`config.mk`:
```
export PLATFORM = asap7
export DESIGN_NAME = jk_bank_arbiter
export DESIGN_NICKNAME = d
export VERILOG_FILES = /design/src/rtl/jk_bank_pkg.sv /design/src/rtl/jk_cell.sv /design/src/rtl/jk_bank_arbiter.sv
export SDC_FILE = /design/constraint.sdc
export NUM_CORES = 1
export LEC_CHECK = 0
export BUFFER_PORTS_ARGS = -buffer_cell BUFx2_ASAP7_75t_R
export CAP_MARGIN = 20
export CORE_ASPECT_RATIO = 1.75
export CORE_MARGIN = 1.2
export CORE_UTILIZATION = 56
export CORNER = TC
export DETAILED_ROUTE_END_ITERATION = 6
export GPL_TIMING_DRIVEN = 0
export PLACE_DENSITY_LB_ADDON = 0.05
export RECOVER_POWER = 100
export SYNTH_ARGS = -nofsm -noshare
export SYNTH_HDL_FRONTEND = slang
export SYNTH_SLANG_ARGS = --single-unit
```
`constraint.sdc`:
```
# times in ps, capacitances in fF
create_clock -name _clock -period 800 [get_ports _clock]
set_input_delay 160 -clock _clock [delete_from_list [all_inputs] [get_ports _clock]]
set_output_delay 160 -clock _clock [all_outputs]
set_load 2 [all_outputs]
```
`src/rtl/jk_bank_pkg.sv`:
```
// Shared definitions for the JK flag bank arbiter: op encodings and FSM states.
package jk_bank_pkg;

  localparam logic [1:0] OP_HOLD = 2'b00;
  localparam logic [1:0] OP_CLR  = 2'b01;
  localparam logic [1:0] OP_SET  = 2'b10;
  localparam logic [1:0] OP_TGL  = 2'b11;

  typedef enum logic [0:0] {
    ST_IDLE  = 1'b0,
    ST_APPLY = 1'b1
  } state_t;

endpackage

```
`src/rtl/jk_cell.sv`:
```
// Single clocked JK flag with enable; {J,K} uses the same encoding as the bank ops.
module jk_cell
  import jk_bank_pkg::*;
(
  input  logic _clock,
  input  logic _reset,
  input  logic _J,
  input  logic _K,
  input  logic _E,
  output logic _Q,
  output logic _QNOT
);

  logic q_r;

  // Flag state: changes only on an enabled edge
  always_ff @(posedge _clock or negedge _reset) begin
    if (!_reset) begin
      q_r <= 1'b0;
    end else if (_E) begin
      case ({_J, _K})
        OP_SET:  q_r <= 1'b1;
        OP_CLR:  q_r <= 1'b0;
        OP_TGL:  q_r <= ~q_r;
        default: q_r <= q_r;
      endcase
    end else begin
      q_r <= q_r;
    end
  end

  assign _Q    = q_r;
  assign _QNOT = ~q_r;

endmodule

```
`src/rtl/jk_bank_arbiter.sv`:
```
// Round-robin arbiter sharing a bank of JK flags among NREQ requesters,
// one granted set/clear/toggle/hold command per cycle.
module jk_bank_arbiter
  import jk_bank_pkg::*;
#(
  parameter int NREQ  = 4,
  parameter int NBITS = 8,
  parameter int IW    = $clog2(NBITS)
) (
  input  logic               _clock,
  input  logic               _reset,
  input  logic [NREQ-1:0]    _req,
  input  logic [2*NREQ-1:0]  _op,
  input  logic [IW*NREQ-1:0] _idx,
  input  logic               _flush,
  output logic [NREQ-1:0]    _gnt,
  output logic               _err,
  output logic               _busy,
  output logic [NBITS-1:0]   _Q,
  output logic [NBITS-1:0]   _QNOT
);

  localparam int              PW      = $clog2(NREQ);
  localparam logic [IW:0]     NBITS_L = (IW+1)'(NBITS);
  localparam logic [PW-1:0]   LAST_L  = PW'(NREQ - 1);
  localparam logic [NREQ-1:0] ONE_L   = {{(NREQ-1){1'b0}}, 1'b1};

  state_t            state_r, state_nx_s;
  logic [PW-1:0]     ptr_r, ptr_nx_s;
  logic [NREQ-1:0]   gnt_r, gnt_nx_s;
  logic              err_r, err_nx_s;
  logic              busy_r;
  logic [1:0]        cmd_op_r, cmd_op_nx_s;
  logic [IW-1:0]     cmd_idx_r, cmd_idx_nx_s;

  logic [PW-1:0]     cand_s;
  logic [PW-1:0]     win_s;
  logic              win_vld_s;
  logic              hit_s;
  logic [1:0]        win_op_s;
  logic [IW-1:0]     win_idx_s;
  logic [NBITS-1:0]  cell_j_s, cell_k_s, cell_e_s;

  // Round-robin search: first requester at or after ptr wins
  always_comb begin
    cand_s    = '0;
    hit_s     = 1'b0;
    win_s     = '0;
    win_vld_s = 1'b0;
    for (int i = 0; i < NREQ; i++) begin
      cand_s    = PW'((int'(ptr_r) + i) % NREQ);
      hit_s     = !win_vld_s && _req[cand_s];
      win_s     = hit_s ? cand_s : win_s;
      win_vld_s = win_vld_s | _req[cand_s];
    end
  end

  // Select the winning requester's command fields
  always_comb begin
    win_op_s  = OP_HOLD;
    win_idx_s = '0;
    for (int i = 0; i < NREQ; i++) begin
      win_op_s  = (win_s == PW'(i)) ? _op[2*i +: 2]   : win_op_s;
      win_idx_s = (win_s == PW'(i)) ? _idx[IW*i +: IW] : win_idx_s;
    end
  end

  // FSM next state; both states arbitrate so a held load streams back-to-back
  always_comb begin
    state_nx_s   = state_r;
    ptr_nx_s     = ptr_r;
    gnt_nx_s     = '0;
    err_nx_s     = 1'b0;
    cmd_op_nx_s  = cmd_op_r;
    cmd_idx_nx_s = cmd_idx_r;
    case (state_r)
      ST_IDLE, ST_APPLY: begin
        if (_flush) begin
          state_nx_s = ST_IDLE;
        end else if (win_vld_s) begin
          state_nx_s   = ST_APPLY;
          gnt_nx_s     = ONE_L << win_s;
          err_nx_s     = ({1'b0, win_idx_s} >= NBITS_L);
          ptr_nx_s     = (win_s == LAST_L) ? '0 : win_s + PW'(1);
          cmd_op_nx_s  = win_op_s;
          cmd_idx_nx_s = win_idx_s;
        end else begin
          state_nx_s = ST_IDLE;
        end
      end
      default: state_nx_s = ST_IDLE;
    endcase
  end

  // Control registers
  always_ff @(posedge _clock or negedge _reset) begin
    if (!_reset) begin
      state_r   <= ST_IDLE;
      ptr_r     <= '0;
      gnt_r     <= '0;
      err_r     <= 1'b0;
      busy_r    <= 1'b0;
      cmd_op_r  <= OP_HOLD;
      cmd_idx_r <= '0;
    end else begin
      state_r   <= state_nx_s;
      ptr_r     <= ptr_nx_s;
      gnt_r     <= gnt_nx_s;
      err_r     <= err_nx_s;
      busy_r    <= (state_nx_s == ST_APPLY);
      cmd_op_r  <= cmd_op_nx_s;
      cmd_idx_r <= cmd_idx_nx_s;
    end
  end

  // Cell decode: flush forces a clear on every cell and drops the pending command
  always_comb begin
    cell_j_s = '0;
    cell_k_s = '0;
    cell_e_s = '0;
    for (int b = 0; b < NBITS; b++) begin
      cell_j_s[b] = _flush ? 1'b0 : cmd_op_r[1];
      cell_k_s[b] = _flush ? 1'b1 : cmd_op_r[0];
      cell_e_s[b] = _flush | ((state_r == ST_APPLY) && !err_r && (cmd_idx_r == IW'(b)));
    end
  end

  for (genvar b = 0; b < NBITS; b++) begin : g_cell
    jk_cell u_cell (
      ._clock (_clock),
      ._reset (_reset),
      ._J     (cell_j_s[b]),
      ._K     (cell_k_s[b]),
      ._E     (cell_e_s[b]),
      ._Q     (_Q[b]),
      ._QNOT  (_QNOT[b])
    );
  end

  assign _gnt  = gnt_r;
  assign _err  = err_r;
  assign _busy = busy_r;

endmodule

```
Word level (Yosys, flattened, before mapping)
Index checks and enable logic that the tools add are counted.
{ "totals": {"reg_bits": 20, "input_bits": 27, "output_inout_bits": 22, "word_cells": 116} }
{ "op_classes": {"addsub": 4, "n_lt_le_gt_ge": 4, "n_eq_ne": 13, "n_shift": 1, "mux": 35, "bitwise_logic": 20, "reduce_logical": 26} }
{ "op_table": {"columns": ["op", "count"], "rows": [
  ["$pmux W1 S3", 8],
  ["$mux W2", 9],
  ["$reduce_and A2 Y1", 9],
  ["$eq A3 B3 Y1 const B", 4],
  ["$lt A2 B3 Y1 const B", 4],
  ["$mux W3", 4],
  ["$logic_and A1 B1 Y1", 11],
  ["$or A1 B1 Y1", 11],
  ["$not A1 Y1", 9],
  ["$bmux W1 S2", 4],
  ["$eq A2 B2 Y1 const B", 4],
  ["$mux W1", 8],
  ["$mux W4", 2],
  ["$eq A3 B2 Y1 const B", 2],
  ["$add A2 B1 Y2 const B", 2],
  ["$add A2 B2 Y2 const B", 2],
  ["$eq A2 B1 Y1 const B", 2],
  ["$shl A1 B2 Y4 const A", 1],
  ["$eq A3 B1 Y1 const B", 1],
  ["$logic_not A1 Y1", 3],
  ["$logic_not A3 Y1", 1],
  ["$reduce_bool A3 Y1", 1],
  ["$logic_not A2 Y1", 1]
]} }

Logic depth before layout (Yosys ltp)
Gate-level depths: netlist (run 1).
{ "logic_depth": {"ltp_word": 13, "ltp_mapped": 7, "mapped_depth_nobuf": 5} }

Hierarchy
From an unflattened synthesis (run 1), not the netlist that was laid out.
{ "hier_totals": {"hier_cells": 160, "area_unflattened_um2": 20.252} }
{ "by_module_without_submodules": {"columns": ["mod", "instances", "cells_each", "area_per_inst_um2", "seq_area_each_um2"], "rows": [
  ["jk_bank_arbiter", 1, 112, 14.186, 4.549],
  ["jk_cell", 8, 6, 0.758, 0.379]
]} }

Least setup slack after synthesis (run 1)
OpenSTA, ideal clock, no wires.
{ "synth_path": {"kind": "input port to flip-flop", "startpoint": "in _req[0]", "endpoint": "reg cmd_idx_r[2]", "setup_ps": 8.7, "arrival_ps": 333.9, "slack_ps": 457.5, "stages": 7, "n_path_buf": 2, "cell_sequence": "AND3x1 -> AO221x1 -> BUFx6f -> OR3x1 -> BUFx6f -> AO21x1 -> AO221x1"} }
{ "synth_between": {"elab_chain_cells": 12, "elab_cells_between_ends": 30, "cone_classes": "3 x eq/ne; 16 x mux; 3 x bitwise; 8 x reduce/logical"} }
{ "synth_rtl": {"columns": ["item", "line_no", "rtl"], "rows": [
  ["start: declaration", "jk_bank_arbiter.sv:12", "input logic [NREQ-1:0] _req,"],
  ["$bmux W1 S2", "jk_bank_arbiter.sv:52, jk_bank_arbiter.sv:54", null],
  ["$mux W1 (not written as such)", "jk_bank_arbiter.sv:52, jk_bank_arbiter.sv:54", null],
  ["$logic_not A1 Y1 or $or A1 B1 Y1 (tied branches)", "jk_bank_arbiter.sv:52, jk_bank_arbiter.sv:54", null],
  ["$logic_and A1 B1 Y1 (tied with other cells)", "jk_bank_arbiter.sv:52", "hit_s = !win_vld_s && _req[cand_s];"],
  ["$mux W2 (tied with other cells)", "jk_bank_arbiter.sv:53", "win_s = hit_s ? cand_s : win_s;"],
  ["$mux W2 or $logic_and A1 B1 Y1 (tied branches)", "jk_bank_arbiter.sv:53, jk_bank_arbiter.sv:52", null],
  ["$mux W2", "jk_bank_arbiter.sv:53", null],
  ["$logic_not A2 Y1", "jk_bank_arbiter.sv:64", "win_idx_s = (win_s == PW'(i)) ? _idx[IW*i +: IW] : win_idx_s;"],
  ["$mux W3 (4 in series)", "jk_bank_arbiter.sv:64", null],
  ["end signal: assignment", "jk_bank_arbiter.sv:112", "cmd_idx_r <= cmd_idx_nx_s;"],
  ["end: declaration", "jk_bank_arbiter.sv:34", "logic [IW-1:0] cmd_idx_r, cmd_idx_nx_s;"]
]} }
Several ways; a longest one is shown, not always the timed one. The select of a mux whose other input is x is not followed.
A chain may end at the register's enable or synchronous reset.

Worst setup path after layout (run 1)
{ "layout_path": {"startpoint": "in _req[0]", "endpoint": "reg cmd_op_r[1]"} }
{ "layout_between": {"elab_chain_cells": 12, "elab_cells_between_ends": 30, "cone_classes": "3 x eq/ne; 16 x mux; 3 x bitwise; 8 x reduce/logical"} }
{ "layout_rtl": {"columns": ["item", "line_no", "rtl"], "rows": [
  ["$bmux W1 S2", "jk_bank_arbiter.sv:52, jk_bank_arbiter.sv:54", null],
  ["$mux W1 (not written as such)", "jk_bank_arbiter.sv:52, jk_bank_arbiter.sv:54", null],
  ["$logic_not A1 Y1 or $or A1 B1 Y1 (tied branches)", "jk_bank_arbiter.sv:52, jk_bank_arbiter.sv:54", null],
  ["$logic_and A1 B1 Y1 (tied with other cells)", "jk_bank_arbiter.sv:52", null],
  ["$mux W2 (tied with other cells)", "jk_bank_arbiter.sv:53", null],
  ["$mux W2 or $logic_and A1 B1 Y1 (tied branches)", "jk_bank_arbiter.sv:53, jk_bank_arbiter.sv:52", null],
  ["$mux W2", "jk_bank_arbiter.sv:53", null],
  ["$logic_not A2 Y1", "jk_bank_arbiter.sv:63", "win_op_s = (win_s == PW'(i)) ? _op[2*i +: 2] : win_op_s;"],
  ["$mux W2 (4 in series)", "jk_bank_arbiter.sv:63", null],
  ["end signal: assignment", "jk_bank_arbiter.sv:111", "cmd_op_r <= cmd_op_nx_s;"],
  ["end: declaration", "jk_bank_arbiter.sv:33", "logic [1:0] cmd_op_r, cmd_op_nx_s;"]
]} }
Several ways; a longest one is shown, not always the timed one. The select of a mux whose other input is x is not followed.

==> run_results.csv, run 1 <==
group,metric,value,unit
outcome,status,"completed",
min_path,hp-class,"reg2reg",
cells_and_area,antenna_cells,0,
critical_path,cp_slowest_cell,"OR3x1",
power_and_ir_drop,power_density,4450,nW/um^2
critical_path,endpoint_kind,"flop",
route,routed_wl,422,um
sta,drv_slew,0,
placement,globalplace.congestion,0.520,
sta,finalHoldViolations,0,
sta,max_freq,2850,MHz
synth,syn_inst,164,
synth,synth_cell_types,24,
route,drtAntennaViolNets,0,
critical_path,path_max_fanout,10,
synth,avgSynthCellArea,0.125,um^2
critical_path,critPathRequiredTime,840,ps
cells_and_area,drive_gt1_share,45.1,%
clock_tree,cts.sinks,20,
sta,finalSetupViolCount,0,
sta,rsz0062_at_grt,"no",
cells_and_area,nNetsFinal,262,
global_route,grt_pass1_vias,1666,
clock_tree,cts_resized,0,
cells_and_area,areaGrowthSynthToFinish,29.4,%
route,drc,0,
die,io_pins,49,
global_route,grt_max_degree,21,
placement,placed_area,26.4,um^2
sta,fin_tns_setup,0,ps
sta,hold_ws,75.4,ps
die,fp.dieH,10.4,um
power_and_ir_drop,irDropWorstVdd,1550,uV
die,start_util,58.3,%
synth,yosysSeqAreaShare,37.0,%
die,die-area,72.5,um^2
global_route,overflow,0,
sta,fin_crit,351,ps
critical_path,arrival,390,ps
sta,maxSlewHeadroom,73.2,%
critical_path,worstSetupPathType,"in2reg",
clock_tree,clkSlewWorstSetupHoldPaths,31,ps
critical_path,cp_num_buf_inv,3,
sta,skew,3.86,ps
power_and_ir_drop,power_leakage,0.0193,uW
clock_tree,cts_tree,"built",
route,drt_iter0_drc,51,
placement,dp_hpwl,375,um
synth,yosysWarnings,1,
die,die-width,6.97,um
sta,fin_crit_sh,43.8,%
global_route,grt_pass1_wl,712,um
route,viasPerCell,5.68,
route,vias,1652,
route,firstDrtPassIters,3,
sta,worst_slack,449,ps
cells_and_area,stdcell_area,26.5,um^2
synth,mappedNetlistArea,20.5,um^2
die,coreArea,35.1,um^2
placement,place_ws,418,ps
clock_tree,htree_num_levels,1,
critical_path,slowest_delay,36,ps
sta,worstMarginPinSlew,85.9,ps
clock_tree,cts_root_buf,"BUFx2",
global_route,grtUsageTotal,7.42,%
critical_path,crit_family,"compound AO/OA/AOI/OAI gates",
clock_tree,numCtsBuffers,3,
critical_path,cp_cell_sequence,"BUFx2, AND3x1, AO221x1, BUFx2, OR3x1, BUFx2, AO21x1, AO221x1",
flow_run,maxCapViolations,0,
critical_path,crit_top_cell,"BUFx2",
clock_tree,clockBufferDepth,2,
synth,ys_seq_elements,20,
die,rows,29,
placement,io_buffers,47,
route,routedWlPerCell,1.45,um
critical_path,start_kind,"primary input",
clock_tree,postCtsSetupBuffers,0,
clock_tree,clk_latency,45,ps
clock_tree,cts_hold_buffers,0,
## synthesized netlist by cell type
master       instances  area (um^2)
OA211x2             16         1.87
NAND2x1              5        0.437
AOI221x1             1        0.204
TIELOx1              1       0.0437
OR4x1                3        0.306
OR2x2                1       0.0875
TIEHIx1              1       0.0437
BUFx2               21         1.53
AOI21x1              2        0.233
AND3x1               8        0.700
AO21x1              10        0.875
NOR2x1               2        0.175
OR5x1                2        0.233
AO221x1              8         1.17
AND5x1               2        0.233
DFFASRHQNx1         20         7.58
BUFx6f               2        0.292
OA31x2               4        0.875
OR3x1               11        0.962
INVx1               32         1.40
AND4x1               1        0.102
OA21x2               6        0.612
XNOR2x2              1        0.160
AND2x2               4        0.350
## power by group
group	internal (uW)	leakage (uW)	switching (uW)	total (uW)
combinational	30.8	0.0159	31.6	62.5
clock	3.93	0.000205	8.15	12.1
sequential	33.5	0.00315	9.87	43.3
## tightest hold or removal path, cell delays in order, from the launching register on
cell and delay [ps]:
DFFASRHQNx1 64, AO21x1 20, AOI21x1 10
## metal layers
metal  global-route usage (%)  vias up  wire (um)
M1                          -      676          -
M2                       11.7      874        117
M7                          0        -          0
M3                       18.0       81        249
M6                          0        0          0
M5                       3.40        0         23
M4                       2.32       21         32
## logic make-up after synthesis
kind of cell | share of synthesized area, %
and+or+nand+nor | 17.5
AOI/OAI and AO/OA | 28.5
xor gates and xnor gates | 0.783
DFF | 37.0
buffers and inverters | 15.7
other | 0.427
## area by class of cell
type / count / area (um^2)
tie cells: 21 / 0.919
repair buffers: 47 / 3.43
plain buffers: 23 / 1.68
inverters: 32 / 1.40
fillers: 203 / 8.60
multi-input cells: 87 / 9.58
flip-flops and latches: 20 / 7.58
well taps: 58 / 1.69
clock buffers: 3 / 0.219
## registers in the layout (all words and copies together) (netlist names)
name / count
_busy: 1
_gnt: 4
cmd_idx_r: 3
cmd_op_r: 2
g_cell.u_cell._Q: 8
ptr_r: 2
## metrics by stage
stage	std cells	util, %	total power (uW)
after global routing	291	75.5	123
final	291	75.5	118
after detailed placement	288	75.3	108
after global placement	288	75.3	106
after CTS	291	75.9	119
after floorplan	183	-	94.2
## layout by cell type (no fill, tap or decap), types with 3 or more instances in the layout
cell,n
BUFx2,73
AND2x2,4
OR4x1,3
NAND2x1,5
OA31x2,4
TIEHIx1,20
AO21x1,10
DFFASRHQNx1,20
OA211x2,16
AO221x1,8
OR3x1,11
AND3x1,8
INVx1,32
OA21x2,6
## final timing paths
check                                    start                  end  slack [ps]  cells after the start
max                                    _req[0]          cmd_op_r[1]         449                      8
min                        g_cell[2].u_cell._Q  g_cell[2].u_cell._Q          75                      2
max reg2reg                           ptr_r[0]         cmd_idx_r[2]         496                      7
min reg2reg                g_cell[2].u_cell._Q  g_cell[2].u_cell._Q          75                      2
max in group asynchronous               _reset          cmd_op_r[1]         657                      1
min in group asynchronous               _reset  g_cell[1].u_cell._Q         121                      1
Power figures use the tool's default switching activity.
==> run 2: changes to the inputs <==
--- a/config.mk
+++ b/config.mk
@@ -9,7 +9,7 @@
 export CAP_MARGIN = 20
 export CORE_ASPECT_RATIO = 1.75
 export CORE_MARGIN = 1.2
-export CORE_UTILIZATION = 56
+export CORE_UTILIZATION = 52
 export CORNER = TC
 export DETAILED_ROUTE_END_ITERATION = 6
 export GPL_TIMING_DRIVEN = 0
==> constraint.sdc (replaced) <==
# times in ps, capacitances in fF
create_clock -name _clock -period 348 [get_ports _clock]
set_input_delay 69.6 -clock _clock [delete_from_list [all_inputs] [get_ports _clock]]
set_output_delay 69.6 -clock _clock [all_outputs]
set_load 2 [all_outputs]
==> run_results.csv, run 2 (same netlist as run 1, synthesis figures left out) <==
group,metric,value,unit
outcome,status,"completed",
clock_tree,cts.sinks,20,
global_route,grtUsageTotal,6.95,%
cells_and_area,stdcell_area,26.7,um^2
cells_and_area,final_cell_mix,"BUFx2 (73), INVx1 (32), DFFASRHQNx1 (20), TIEHIx1 (20), OA211x2 (16)",
route,routed_wl,418,um
die,io_pins,49,
route,drc,0,
critical_path,reg2reg_from,"ptr_r[0]",
die,fp.dieH,10.7,um
power_and_ir_drop,internal_power,166,uW
die,die-area,76.4,um^2
clock_tree,clkSlewWorstSetupHoldPaths,34,ps
power_and_ir_drop,power_leakage,0.0195,uW
cells_and_area,areaGrowthSynthToFinish,30.6,%
cells_and_area,layout_commonest_cell,"BUFx2",
placement,globalplace.congestion,0.528,
sta,drv_slew,0,
clock_tree,cts_root_buf,"BUFx2",
placement,place_ws,55.8,ps
critical_path,r2r_end,"cmd_idx_r[2]",
die,rows,30,
critical_path,path_max_fanout,10,
sta,max_freq,3280,MHz
placement,io_buffers,47,
sta,finalHoldViolations,0,
critical_path,r2r_slack,43,ps
die,start_util,53.8,%
power_and_ir_drop,irDropWorstVdd,3710,uV
critical_path,endpoint_kind,"flop",
die,die-width,7.14,um
cells_and_area,nNetsFinal,262,
clock_tree,cts_tree,"built",
clock_tree,clockBufferDepth,2,
critical_path,start_kind,"flop",
power_and_ir_drop,p_sw_share,40.7,%
critical_path,cp_cell_sequence,"AND3x1, AO221x1, BUFx2, OR3x1, BUFx2, AO21x1, AO221x1",
critical_path,cp_slowest_cell,"DFFASRHQNx1",
clock_tree,htree_num_levels,1,
critical_path,rr_worst_depth,7,
clock_tree,cts_hold_buffers,0,
global_route,grt_pass1_vias,1696,
cells_and_area,drive_gt1_share,45.3,%
die,coreArea,38.1,um^2
placement,placed_area,26.5,um^2
global_route,grt_pass1_wl,694,um
power_and_ir_drop,p_comb_share,50.7,%
route,vias,1681,
cells_and_area,antenna_cells,0,
critical_path,slowest_delay,89,ps
cells_and_area,fillers,244,
clock_tree,cts_resized,0,
critical_path,worstSetupPathType,"reg2reg",
min_path,hp-class,"in2async",
sta,fin_crit,305,ps
global_route,overflow,0,
power_and_ir_drop,switchingPower,114,uW
route,routedWlPerCell,1.42,um
clock_tree,clk_latency,46,ps
route,viasPerCell,5.72,
sta,finalSetupViolCount,0,
flow_run,maxCapViolations,0,
route,drtAntennaViolNets,0,
power_and_ir_drop,power_density,10500,nW/um^2
cells_and_area,largest_reg_flops,8,
power_and_ir_drop,seq_power_share,35.4,%
global_route,grt_max_degree,21,
sta,rsz0062_at_grt,"no",
route,firstDrtPassIters,3,
power_and_ir_drop,clock_power_share,13.9,%
cells_and_area,seq_area,7.58,um^2
sta,fin_crit_sh,87.7,%
sta,worstMarginPinSlew,84.0,ps
sta,maxSlewHeadroom,73.7,%
clock_tree,numCtsBuffers,3,
clock_tree,postCtsSetupBuffers,0,
sta,worst_slack,42.7,ps
route,drt_iter0_drc,48,
sta,hold_ws,26.6,ps
cells_and_area,multi_input_area,9.58,um^2
critical_path,critPathRequiredTime,392,ps
critical_path,arrival,349,ps
sta,skew,4.13,ps
placement,dp_hpwl,368,um
sta,fin_tns_setup,0,ps
-- run 2: changes by cell type in the layout (fill, tap and decap cells not counted) --
| cell | previous run | this run |
|---|---|---|
| BUFx8 | 0 | 1 |
-- run 2: final cells by class --
type                            count  area share (%)
Timing Repair Buffer               47            12.8
Inverter                           32            5.24
Tie cell                           21            3.44
Sequential cell                    20            28.4
Multi-Input combinational cell     87            35.8
Tap cell                           60            6.55
Clock buffer                        4            1.47
Buffer                             23            6.27
-- run 2: power by group through the flow --
stage	registers, uW	logic [uW]	clock network [uW]
after floorplan	97.2	119	0
after global placement	100	144	0
after detailed placement	101	146	0
after CTS	99.1	147	39.3
after global routing	101	150	41.3
final	99.4	142	39.1
-- run 2: worst max path at each step --
stage	startpoint	end	slack, ps
floorplan	ptr_r[0]	cmd_idx_r[2]	79
global placement	_req[0]	cmd_idx_r[2]	58
detailed placement	_req[0]	cmd_idx_r[2]	56
CTS	ptr_r[0]	cmd_idx_r[2]	59
global route	ptr_r[0]	cmd_idx_r[2]	35
finish	ptr_r[0]	cmd_idx_r[2]	43
-- run 2: critical path, delay by kind of cell, from the launching register on --
family,cells,cell delay (ps)
compound gates,3,87
buf+inv,2,62
flops,1,89
simple gates,2,63
-- run 2: routing by layer --
metal  GRT usage (%)  vias to the layer above  wire, um
M6                 0                        0         0
M1                 -                      677         -
M4              2.32                       17        35
M3              17.5                       79       246
M7                 0                        -         0
M5              2.87                        0        18
M2              10.4                      908       118
-- run 2: per-stage QoR --
stage / utilization, % / instances / total power [uW]
2_1_floorplan: - / 183 / 216
4_1_cts: 70.6 / 294 / 285
6_report: 70.2 / 294 / 281
3_5_place_dp: 69.6 / 290 / 247
3_3_place_gp: 69.6 / 290 / 245
5_1_grt: 70.2 / 294 / 292
